[src/rtl/spi_transaction_fsm.sv]
// -----------------------------------------------------------------------------
// spi_transaction_fsm
//
// Control state machine for the SPI slave peripheral. It watches conditioned,
// edge-detected SPI inputs and sequences one transaction:
//   header (ADDR_BITS address bits followed by the R/W bit) -> address latch ->
//   either a read (memory wait, shift-register load, shift out with MISO
//   driven) or a write (shift in, then commit to data memory).
// All strobes are single-clk pulses; misoBufferEnable is a level.
//
// Optional feature (compile-time macro SPI_FSM_BURST_EN):
//   defined   - at the end of each word the address latch is advanced and the
//               next word follows, until chip select is released.
//   undefined - a single word per transaction; addressIncrement is tied to 0.
//
// Parameters:
//   ADDR_BITS     address bits per header (header length ADDR_BITS+1)
//   DATA_BITS     data bits per word
//   READ_LATENCY  clk cycles spent waiting between address latch and the
//                 shift-register load (1..15)
//
// Ports:
//   clk                    system clock, rising edge
//   reset                  synchronous, active-high
//   sClkPosEdge            one-clk pulse per conditioned SCLK rising edge
//   chipSelectConditioned  conditioned CS, 0 = selected
//   readWriteEnable        R/W bit from the shift register, 1 = read
//   addressWriteEnable     pulse: latch address
//   SRWriteEnable          pulse: parallel-load shift register from memory
//   misoBufferEnable       level: drive MISO
//   DMWriteEnable          pulse: write data memory
//   addressIncrement       pulse: advance address latch (burst only)
// -----------------------------------------------------------------------------
module spi_transaction_fsm #(
  parameter int ADDR_BITS    = 7,
  parameter int DATA_BITS    = 8,
  parameter int READ_LATENCY = 2
) (
  input  logic clk,
  input  logic reset,
  input  logic sClkPosEdge,
  input  logic chipSelectConditioned,
  input  logic readWriteEnable,
  output logic addressWriteEnable,
  output logic SRWriteEnable,
  output logic misoBufferEnable,
  output logic DMWriteEnable,
  output logic addressIncrement
);

  localparam int HDR_LEN = ADDR_BITS + 1;
  localparam int MAX_LEN = (HDR_LEN > DATA_BITS) ? HDR_LEN : DATA_BITS;
  localparam int CNT_W   = $clog2(MAX_LEN + 1);

  // Terminal counts: the transition happens on the edge that would have made
  // the counter reach the full length, so we compare against length-1.
  localparam logic [CNT_W-1:0] HDR_LAST  = CNT_W'(HDR_LEN - 1);
  localparam logic [CNT_W-1:0] DATA_LAST = CNT_W'(DATA_BITS - 1);
  localparam logic [3:0]       WAIT_LAST = 4'(READ_LATENCY - 1);

  typedef enum logic [3:0] {
    IDLE,
    HEADER,
    DECODE,
    READ_WAIT,
    READ_LOAD,
    READ_SHIFT,
    WRITE_SHIFT,
    WRITE_COMMIT,
    WORD_END,
    DONE
  } state_t;

  state_t           state_reg,    state_next;
  logic [CNT_W-1:0] bit_cnt_reg,  bit_cnt_next;
  logic [3:0]       wait_cnt_reg, wait_cnt_next;
  logic             is_read_reg,  is_read_next;

  // ---------------------------------------------------------------------------
  // State register
  // ---------------------------------------------------------------------------
  always_ff @(posedge clk) begin
    if (reset) begin
      state_reg    <= IDLE;
      bit_cnt_reg  <= '0;
      wait_cnt_reg <= '0;
      is_read_reg  <= 1'b0;
    end else begin
      state_reg    <= state_next;
      bit_cnt_reg  <= bit_cnt_next;
      wait_cnt_reg <= wait_cnt_next;
      is_read_reg  <= is_read_next;
    end
  end

  // ---------------------------------------------------------------------------
  // Next-state logic
  // ---------------------------------------------------------------------------
  always_comb begin
    state_next    = state_reg;
    bit_cnt_next  = bit_cnt_reg;
    wait_cnt_next = wait_cnt_reg;
    is_read_next  = is_read_reg;

    case (state_reg)
      IDLE: begin
        if (!chipSelectConditioned) state_next = HEADER;
      end

      HEADER: begin
        if (sClkPosEdge) begin
          if (bit_cnt_reg == HDR_LAST) state_next = DECODE;
          else                         bit_cnt_next = bit_cnt_reg + 1'b1;
        end
      end

      // The R/W bit has just settled into the shift-register LSB; remember it
      // so the word-end state knows which direction a burst continues in.
      DECODE: begin
        is_read_next = readWriteEnable;
        state_next   = readWriteEnable ? READ_WAIT : WRITE_SHIFT;
      end

      READ_WAIT: begin
        if (wait_cnt_reg == WAIT_LAST) state_next = READ_LOAD;
        else                           wait_cnt_next = wait_cnt_reg + 1'b1;
      end

      READ_LOAD: begin
        state_next = READ_SHIFT;
      end

      READ_SHIFT: begin
        if (sClkPosEdge) begin
          if (bit_cnt_reg == DATA_LAST) state_next = WORD_END;
          else                          bit_cnt_next = bit_cnt_reg + 1'b1;
        end
      end

      WRITE_SHIFT: begin
        if (sClkPosEdge) begin
          if (bit_cnt_reg == DATA_LAST) state_next = WRITE_COMMIT;
          else                          bit_cnt_next = bit_cnt_reg + 1'b1;
        end
      end

      WRITE_COMMIT: begin
        state_next = WORD_END;
      end

      WORD_END: begin
`ifdef SPI_FSM_BURST_EN
        // Next word in the same direction; the address latch handles wrap.
        state_next = is_read_reg ? READ_WAIT : WRITE_SHIFT;
`else
        state_next = DONE;
`endif
      end

      // Stay here, ignoring SCLK, until chip select is released below.
      DONE: begin
        state_next = DONE;
      end

      default: begin
        state_next = IDLE;
      end
    endcase

    // Every state entry starts with fresh counters.
    if (state_next != state_reg) begin
      bit_cnt_next  = '0;
      wait_cnt_next = '0;
    end

    // Deselect overrides everything, including an SCLK edge in the same cycle,
    // so an aborted word never reaches the commit state.
    if (chipSelectConditioned) begin
      state_next    = IDLE;
      bit_cnt_next  = '0;
      wait_cnt_next = '0;
      is_read_next  = 1'b0;
    end
  end

  // ---------------------------------------------------------------------------
  // Outputs (decoded from the registered state)
  // ---------------------------------------------------------------------------
  always_comb begin
    addressWriteEnable = (state_reg == DECODE);
    SRWriteEnable      = (state_reg == READ_LOAD);
    DMWriteEnable      = (state_reg == WRITE_COMMIT);
    misoBufferEnable   = (state_reg == READ_LOAD) ||
                         (state_reg == READ_SHIFT) ||
                         ((state_reg == WORD_END) && is_read_reg);
`ifdef SPI_FSM_BURST_EN
    // Only advance the address if the master is still holding CS for the
    // next word.
    addressIncrement   = (state_reg == WORD_END) && !chipSelectConditioned;
`else
    addressIncrement   = 1'b0;
`endif
  end

endmodule

[config.mk]
export PLATFORM = ihp-sg13g2
export DESIGN_NAME = spi_transaction_fsm
export DESIGN_NICKNAME = d
export VERILOG_FILES = /design/src/rtl/spi_transaction_fsm.sv
export SDC_FILE = /design/constraint.sdc
export NUM_CORES = 1
export LEC_CHECK = 0
export BUFFER_PORTS_ARGS = -buffer_cell sg13g2_buf_4
export CAP_MARGIN = 20
export CORE_AREA = 30 30 93 96
export CTS_CLUSTER_DIAMETER = 50
export DETAILED_ROUTE_END_ITERATION = 6
export DIE_AREA = 0 0 123 126
export SLEW_MARGIN = 20
export SYNTH_ARGS = -nofsm -noshare
export SYNTH_HDL_FRONTEND = slang
export SYNTH_SLANG_ARGS = --single-unit
[constraint.sdc]
create_clock -name clk -period 1.72 [get_ports clk]
set_input_delay 0.344 -clock clk [delete_from_list [all_inputs] [get_ports clk]]
set_output_delay 0.344 -clock clk [all_outputs]
set_load 0.01 [all_outputs]
==> impl_metrics.py, run 1 <==
metrics = {
    "final_layout": {
        "mostFrequentLayoutCells": "nor2_1, dfrbpq_1, tiehi",
        "multi_input_area_sq_um": 858.2,
        "area_growth_pct": 9.924,
        "drive_gt1_share_pct": 14.71,
        "finalNetCount": 142,
        "regArea_sq_um": 636.9,
        "nFillCells": 269,
        "diodes": 0,
    },
    "drt": {
        "drt_first_pass_iters": 4,
        "dr_total_vias": 811,
        "ant_nets": 0,
        "routed_wirelength_mm": 2.805,
        "avgViaCountPerCell": 5.963,
        "wl_per_cell_microns": 20.63,
        "drt-initial-drc-count": 34,
        "drcViolationCount": 0,
    },
    "clock_network": {
        "clockBufferDepth": 2,
        "cts_tree": "built",
        "clk_pin_slew_worst_paths_ps": 80,
        "cts_hold_buf": 0,
        "cts_setup_buffers": 0,
        "cts_resized": 0,
        "insertion_delay_ps": 180,
        "cts_sinks": 13,
        "cts_buffers": 3,
        "htreeDepth": 1,
        "cts-root-buf": "buf_2",
    },
    "die": {
        "tap_cells": 0,
        "die_h_microns": 126,
        "initial_core_util_pct": 41.49,
        "dieArea_sq_um": 15500,
        "rows": 17,
        "core_sq_um": 4010,
        "dieWidth_microns": 123,
        "io_pins": 10,
    },
    "sta": {
        "fin_ws_ps": 361.7,
        "slew_headroom_pct": 85.52,
        "min_period_over_period_pct": 78.97,
        "slew_violations": 0,
        "fanout_violations": 0,
        "min_period_ps": 1358,
        "final-setup-viol-count": 0,
        "hold_viol": 0,
        "grt_setup_unrepaired": "false",
        "fmax_mhz": 736.2,
        "fin_skew_ps": 4.952,
        "worst_slew_pin_slew_ps": 363.1,
        "fin_setup_tns_ps": 0,
    },
    "yosys": {
        "postSynthAreaPerCell_sq_um": 14.86,
        "syn-cell-area_sq_um": 1664,
        "synth_cell_types": 34,
        "ys_warn_count": 1,
        "synth_cells": 112,
        "seq_area_frac_synth_pct": 38.28,
        "ys_ff_latch": 13,
        "yosys_most_used_dff": "dfrbpq_1",
    },
    "setup_path": {
        "worstSetupPathType": "flop to output pin",
        "crit_buf_inv": 2,
        "cp_slowest_cell": "dfrbpq_1",
        "worst-endpoint-arrival_ps": 1010,
        "worst-path-max-fanout": 8,
        "crit_chain": "buf_1, nor2_1, nand3_1, a21oi_1, buf_4",
        "worstSetupStartpointType": "flop",
        "endpoint_kind": "output pin",
        "crit_required_ps": 1380,
        "crit_family": "buffers and inverters",
        "cpPeakStageDelay_ps": 230,
    },
    "place": {
        "io_buffers": 8,
        "place_congestion": 0.4880,
        "hpwl_mm": 2.241,
        "post-place-ws_ps": 283.4,
    },
    "global_route": {
        "grt_pass1_vias": 790,
        "grt_use_total_pct": 2.603,
        "grt.overflow.total": 0,
        "antenna_found_initial": 0,
        "grt_pass1_wl_mm": 4.651,
        "grt_max_degree": 9,
    },
    "power": {
        "vdd_drop_max_uv": 3091,
        "p_leak_uw": 0.1380,
        "p_per_area_nw_per_um2": 290.9,
    },
    "outcome": {
        "outcome": "completed",
    },
    "worst_hold_path": {
        "min_path_type": "flop to flop",
    },
    "flow_run": {
        "max_cap_violations": 0,
    },
}
==> routing by layer <==
layer	vias to the layer above	global-route usage, %	routed length, microns
Metal1	430	-	-
Metal2	363	7.260	1495
Metal3	18	3.624	1230
Metal4	0	0	78
Metal5	-	0	0
==> power by group <==
part	switching, uW	internal [uW]
Sequential	1.03	406
Combinational	17.1	9.98
Clock	61.4	36.8
Total	79.5	452
==> layout make-up <==
type,count,area share (%)
clock buffers,3,1.488
clock inverters,1,0.2976
inverters,7,2.183
multi-input cells,84,46.92
flip-flops and latches,13,34.82
tie cells,14,5.556
repair buffers,14,8.730
==> final timing paths <==
kind,start,end,slack (ps),depth (start not counted)
worst max-delay path,state_reg[0],misoBufferEnable,360,5
worst min-delay path,bit_cnt_reg[3],bit_cnt_reg[3],320,2
worst max register to register,state_reg[0],bit_cnt_reg[1],380,5
worst min register to register,bit_cnt_reg[3],bit_cnt_reg[3],320,2
==> cell usage after synthesis, types with 3 or more instances <==
library cell / instances / area, sq um
a21oi_1: 7 / 63.50
and2_1: 3 / 27.22
dfrbpq_1: 13 / 636.9
inv_1: 6 / 32.66
mux2_1: 3 / 54.43
nand2_1: 7 / 50.80
nand2b_1: 4 / 36.29
nand3_1: 7 / 63.50
nand3b_1: 4 / 50.80
nor2_1: 13 / 94.35
nor3_1: 5 / 45.36
nor3_2: 3 / 48.99
o21ai_1: 10 / 90.72
==> per-stage QoR <==
| stage | instance area, sq um | hold WS (ps) | utilization (%) | total power [uW] | std cells |
|---|---|---|---|---|---|
| CTS | 1829 | 321.0 | 45.61 | 535.7 | 136 |
| detailed placement | 1796 | 298.7 | 44.80 | 441.9 | 132 |
| global route | 1829 | 357.6 | 45.61 | 550.3 | 136 |
| floorplan | 1751 | 271.0 | - | 437.6 | 124 |
| global placement | 1796 | 295.6 | 44.80 | 441.2 | 132 |
| finish | 1829 | 318.5 | 45.61 | 532.1 | 136 |
==> worst register-to-register path, stage by stage (launching register included) <==
cell      delay, ps
dfrbpq_1        240
buf_1           200
nor3_2          110
a221oi_1        170
nand3_1         350
nor3_2          140
==> cells by family (layout without fill, tap and decap cells) <==
group,after synthesis,after routing,share of synthesized area [%]
other cells,2,14,0.8724
buf+inv,13,25,9.270
simple gates,57,57,33.48
compound gates,22,22,13.08
mux,3,3,3.272
flops,13,13,38.28
xor+xnor,2,2,1.745
Note: power is estimated with default switching activity, not from simulation.
==> run 2: changes to the inputs <==
- clock period: 1.72 -> 1.1 ns (I/O delays scaled with it)
==> impl_metrics.py, run 2 (same netlist as run 1, synthesis figures left out) <==
metrics = {
    "setup_path": {
        "endpoint_kind": "flop",
        "worst-endpoint-arrival_ps": 1140,
        "worstSetupPathType": "flop to flop",
        "worst-path-max-fanout": 8,
        "worstSetupStartpointType": "flop",
        "crit_required_ps": 1160,
    },
    "final_layout": {
        "final_area_sq_um": 2226,
        "layout_commonest_cell": "buf_1",
        "finalNetCount": 167,
        "final_cells": 161,
        "final_util_pct": 55.52,
        "mostFrequentLayoutCells": "buf_1, tiehi, o21ai_1, dfrbpq_1",
        "drive_gt1_share_pct": 29.19,
        "diodes": 0,
        "area_growth_pct": 33.81,
    },
    "sta": {
        "fanout_violations": 0,
        "slew_violations": 0,
        "slew_headroom_pct": 93.21,
        "grt_setup_unrepaired": "true",
        "worst_slew_pin_slew_ps": 170.3,
        "hold_slack_ps": 324.1,
        "min_period_over_period_pct": 97.92,
        "fin_skew_ps": 8.164,
        "final-setup-viol-count": 0,
        "min_period_ps": 1077,
        "hold_viol": 0,
        "fmax_mhz": 928.4,
    },
    "place": {
        "place_inst": 144,
        "io_buffers": 8,
        "dpl-instance-area_sq_um": 1921,
        "hpwl_mm": 2.385,
        "place_congestion": 0.4990,
    },
    "global_route": {
        "antenna_found_initial": 0,
        "grt.overflow.total": 0,
        "grt_pass1_vias": 881,
        "grt_use_total_pct": 2.764,
        "grt_max_degree": 9,
        "grt_pass1_wl_mm": 4.982,
    },
    "die": {
        "die_h_microns": 126,
        "dieArea_sq_um": 15500,
        "io_pins": 10,
        "initial_core_util_pct": 41.49,
        "dieWidth_microns": 123,
        "tap_cells": 0,
        "core_sq_um": 4010,
        "rows": 17,
    },
    "drt": {
        "drt-initial-drc-count": 63,
        "wl_per_cell_microns": 20.09,
        "dr_total_vias": 943,
        "ant_nets": 0,
        "drcViolationCount": 0,
        "drt_first_pass_iters": 4,
        "avgViaCountPerCell": 5.857,
        "routed_wirelength_mm": 3.235,
    },
    "clock_network": {
        "clk_pin_slew_worst_paths_ps": 80,
        "clockBufferDepth": 2,
        "cts_hold_buf": 0,
        "insertion_delay_ps": 180,
        "cts_tree": "built",
        "htreeDepth": 1,
        "cts_sinks": 13,
        "cts_buffers": 3,
        "cts-root-buf": "buf_2",
    },
    "worst_hold_path": {
        "min_path_type": "flop to flop",
    },
    "outcome": {
        "outcome": "completed",
    },
    "flow_run": {
        "max_cap_violations": 0,
    },
    "power": {
        "total_power_uw": 845.2,
        "p_leak_uw": 0.1250,
        "p_per_area_nw_per_um2": 379.7,
        "vdd_drop_max_uv": 3413,
    },
}
run 2: cell count changes in the layout (fill, tap and decap cells not counted), moves of 3 or more:
cell / before / now
buf_2: 3 / 8
nor2_1: 13 / 8
buf_8: 0 / 7
buf_1: 6 / 18
nor2_2: 2 / 7
dfrbpq_2: 0 / 3
dfrbpq_1: 13 / 10
run 2: worst max-delay path: stages, from the launching register on:
cell and delay [ps]:
dfrbpq_2 220, buf_8 90, nand2b_2 50, nor3_2 50, a221oi_1 190, nand3_1 180, buf_8 140, nor3_2 60
run 2: what timing repair did:
action,in CTS,in global routing
setup buffers,6,7
resized for setup,9,20
endpoints found under the setup margin,7,12
pin swaps,2,18
run 2: area by class of cell:
type	instances	area (sq um)
Fill cell	230	1784
Multi-Input combinational cell	84	905.4
Sequential cell	13	642.3
Timing Repair Buffer	39	502.6
Tie cell	14	101.6
Inverter	7	41.73
Clock buffer	3	27.22
Clock inverter	1	5.443
run 2: power by group:
part	internal, uW	switching, uW
Combinational	22.8	30.2
Sequential	635	2.67
Clock	57.6	96.8
run 2: final timing paths:
kind                                     start  cells after the start  slack, ps        endpoint
worst max-delay path              state_reg[1]                      7         20  bit_cnt_reg[1]
worst min-delay path            bit_cnt_reg[3]                      2        320  bit_cnt_reg[3]
worst max register to register    state_reg[1]                      7         20  bit_cnt_reg[1]
worst min register to register  bit_cnt_reg[3]                      2        320  bit_cnt_reg[3]
run 2: metal layers:
layer   wire length, microns  global-route usage (%)  part of all wire, %  vias to the layer above
Metal5                     0                       0                    0                        -
Metal3                  1342                   4.007                   41                       19
Metal2                  1817                   7.499                   56                      444
Metal4                    75                       0                  2.3                        0
Metal1                     -                       -                    -                      480
run 2: metrics by stage:
| step | setup TNS, ps | setup slack (ps) |
|---|---|---|
| 2_1_floorplan | 0 | 140.0 |
| 3_3_place_gp | -117.8 | -50.78 |
| 3_5_place_dp | -16.90 | -16.90 |
| 4_1_cts | 0 | 1.932 |
| 5_1_grt | -417.2 | -58.40 |
| 6_report | 0 | 22.88 |
==> run 3: changes to the inputs <==
- ABC_AREA: unset -> 1
==> impl_metrics.py, run 3 <==
metrics = {
    "outcome": {
        "outcome": "completed",
    },
    "sta": {
        "fanout_violations": 0,
        "fin_skew_ps": 4.318,
        "final-setup-viol-count": 0,
        "slew_headroom_pct": 94.10,
        "grt_setup_unrepaired": "true",
        "hold_viol": 0,
        "min_period_over_period_pct": 98.55,
        "worst_slew_pin_slew_ps": 147.9,
        "fin_setup_tns_ps": 0,
        "min_period_ps": 1084,
        "slew_violations": 0,
        "fmax_mhz": 922.5,
    },
    "setup_path": {
        "r2r-end": "wait_cnt_reg[2]",
        "endpoint_kind": "output pin",
        "r2r_start": "state_reg[3]",
        "worst-path-max-fanout": 4,
        "crit_required_ps": 880,
        "worstSetupPathType": "flop to output pin",
        "regToRegSetupSlack_ps": 40,
        "worstSetupStartpointType": "flop",
        "worst-endpoint-arrival_ps": 860,
        "rr_worst_depth": 8,
        "crit_end": "SRWriteEnable",
        "crit_start": "state_reg[2]",
    },
    "place": {
        "dpl-instance-area_sq_um": 1760,
        "place_congestion": 0.5046,
        "place_inst": 141,
        "hpwl_mm": 2.094,
        "io_buffers": 8,
    },
    "die": {
        "die_h_microns": 126,
        "dieWidth_microns": 123,
        "rows": 17,
        "tap_cells": 0,
        "core_sq_um": 4010,
        "io_pins": 10,
        "dieArea_sq_um": 15500,
        "initial_core_util_pct": 37.74,
    },
    "final_layout": {
        "layout_commonest_cell": "buf_1",
        "diodes": 0,
        "finalNetCount": 169,
        "final_cells": 163,
        "final_util_pct": 49.73,
        "area_growth_pct": 31.77,
        "drive_gt1_share_pct": 33.13,
        "nFillCells": 255,
        "final_area_sq_um": 1994,
        "mostFrequentLayoutCells": "buf_1, nand2_2, tiehi",
    },
    "drt": {
        "drcViolationCount": 0,
        "drt-initial-drc-count": 39,
        "dr_total_vias": 827,
        "ant_nets": 0,
        "drt_first_pass_iters": 4,
        "wl_per_cell_microns": 18.46,
        "avgViaCountPerCell": 5.074,
        "routed_wirelength_mm": 3.009,
    },
    "yosys": {
        "synth_cell_types": 22,
        "ys_ff_latch": 13,
        "synth_cells": 115,
        "synth_top_area_share_pct": 42.09,
        "postSynthAreaPerCell_sq_um": 13.16,
        "ys_warn_count": 1,
        "synth_top_area_cell": "dfrbpq_1",
        "synth_most_common_cell": "nand2_1",
        "seq_area_frac_synth_pct": 42.09,
        "synthTopCellsByArea": "dfrbpq_1, nand2_1, nor2_1",
        "synthTopCellsByCount": "nand2_1, nor2_1, dfrbpq_1, inv_1, nor2b_1",
        "yosys_most_used_dff": "dfrbpq_1",
        "syn-cell-area_sq_um": 1513,
    },
    "worst_hold_path": {
        "min_path_type": "input pin to flop",
    },
    "power": {
        "p_leak_uw": 0.1310,
        "p_per_area_nw_per_um2": 418.3,
        "total_power_uw": 834.1,
        "vdd_drop_max_uv": 4589,
    },
    "clock_network": {
        "clk_pin_slew_worst_paths_ps": 70,
        "cts_buffers": 3,
        "cts_sinks": 13,
        "clockBufferDepth": 2,
        "cts_hold_buf": 0,
        "cts_tree": "built",
        "htreeDepth": 1,
        "cts-root-buf": "buf_2",
        "insertion_delay_ps": 170,
    },
    "flow_run": {
        "max_cap_violations": 0,
    },
    "global_route": {
        "grt_use_total_pct": 2.371,
        "grt_max_degree": 9,
        "grt.overflow.total": 0,
        "grt_pass1_vias": 761,
        "antenna_found_initial": 0,
        "grt_pass1_wl_mm": 4.212,
    },
}
[run 3: final cells by class]
class,instances,area [sq um],area share (%)
clock inverter,1,5.443,0.2730
multi-input combinational,83,802.0,40.22
tie,14,101.6,5.096
sequential,13,655.0,32.85
inverter,16,101.6,5.096
clock buffer,3,27.22,1.365
timing repair buffer,33,301.2,15.10
[run 3: cell families (layout without fill, tap and decap cells)]
family / after synthesis / count (layout) / share of synthesized area (%)
buf+inv: 17 / 53 / 6.835
xor+xnor: 5 / 5 / 4.796
other cells: 2 / 14 / 0.9592
flops: 13 / 13 / 42.09
simple gates: 68 / 68 / 39.33
compound gates: 10 / 10 / 5.995
[run 3: critical path: stages (launching register included)]
cell and delay, ps:
dfrbpq_2 210, inv_2 50, nor2_2 80, inv_2 50, nor2_2 80, inv_1 50
nor2_1 60, buf_4 100
[run 3: stage by stage]
stage | hold WS (ps) | setup slack, ps
final | 263.2 | 15.98
after global routing | 248.1 | -69.50
after CTS | 236.9 | -0.01221
after detailed placement | 319.0 | 5.829
after global placement | 305.7 | 31.75
after floorplan | 277.3 | 110.9
[run 3: metal layers]
metal / GRT usage, % / share of wire, % / vias up / routed length (microns)
Metal4: 0 / 2.8 / 0 / 84
Metal3: 3.895 / 42 / 20 / 1275
Metal5: 0 / 0 / - / 0
Metal2: 5.826 / 55 / 363 / 1649
Metal1: - / - / 444 / -
[run 3: worst min path at each step]
stage / start / endpoint / slack, ps / depth (start not counted)
final: readWriteEnable / is_read_reg / 260 / 3
after global routing: readWriteEnable / is_read_reg / 250 / 3
after CTS: readWriteEnable / is_read_reg / 240 / 3
after detailed placement: is_read_reg / is_read_reg / 320 / 2
after global placement: is_read_reg / is_read_reg / 310 / 2
after floorplan: is_read_reg / is_read_reg / 280 / 2
[run 3: repair_timing]
action,CTS,global route
resized for setup,6,20
setup buffers,0,18
pin swaps,0,12
endpoints found under the setup margin,6,12
endpoints found under the hold margin,0,0
[run 3: where the power goes]
| group | total (uW) | internal (uW) | switching [uW] |
|---|---|---|---|
| clock network | 149 | 57.5 | 91.5 |
| logic | 46.0 | 20.2 | 25.7 |
| registers | 639 | 637 | 2.08 |
| total | 834 | 715 | 119 |
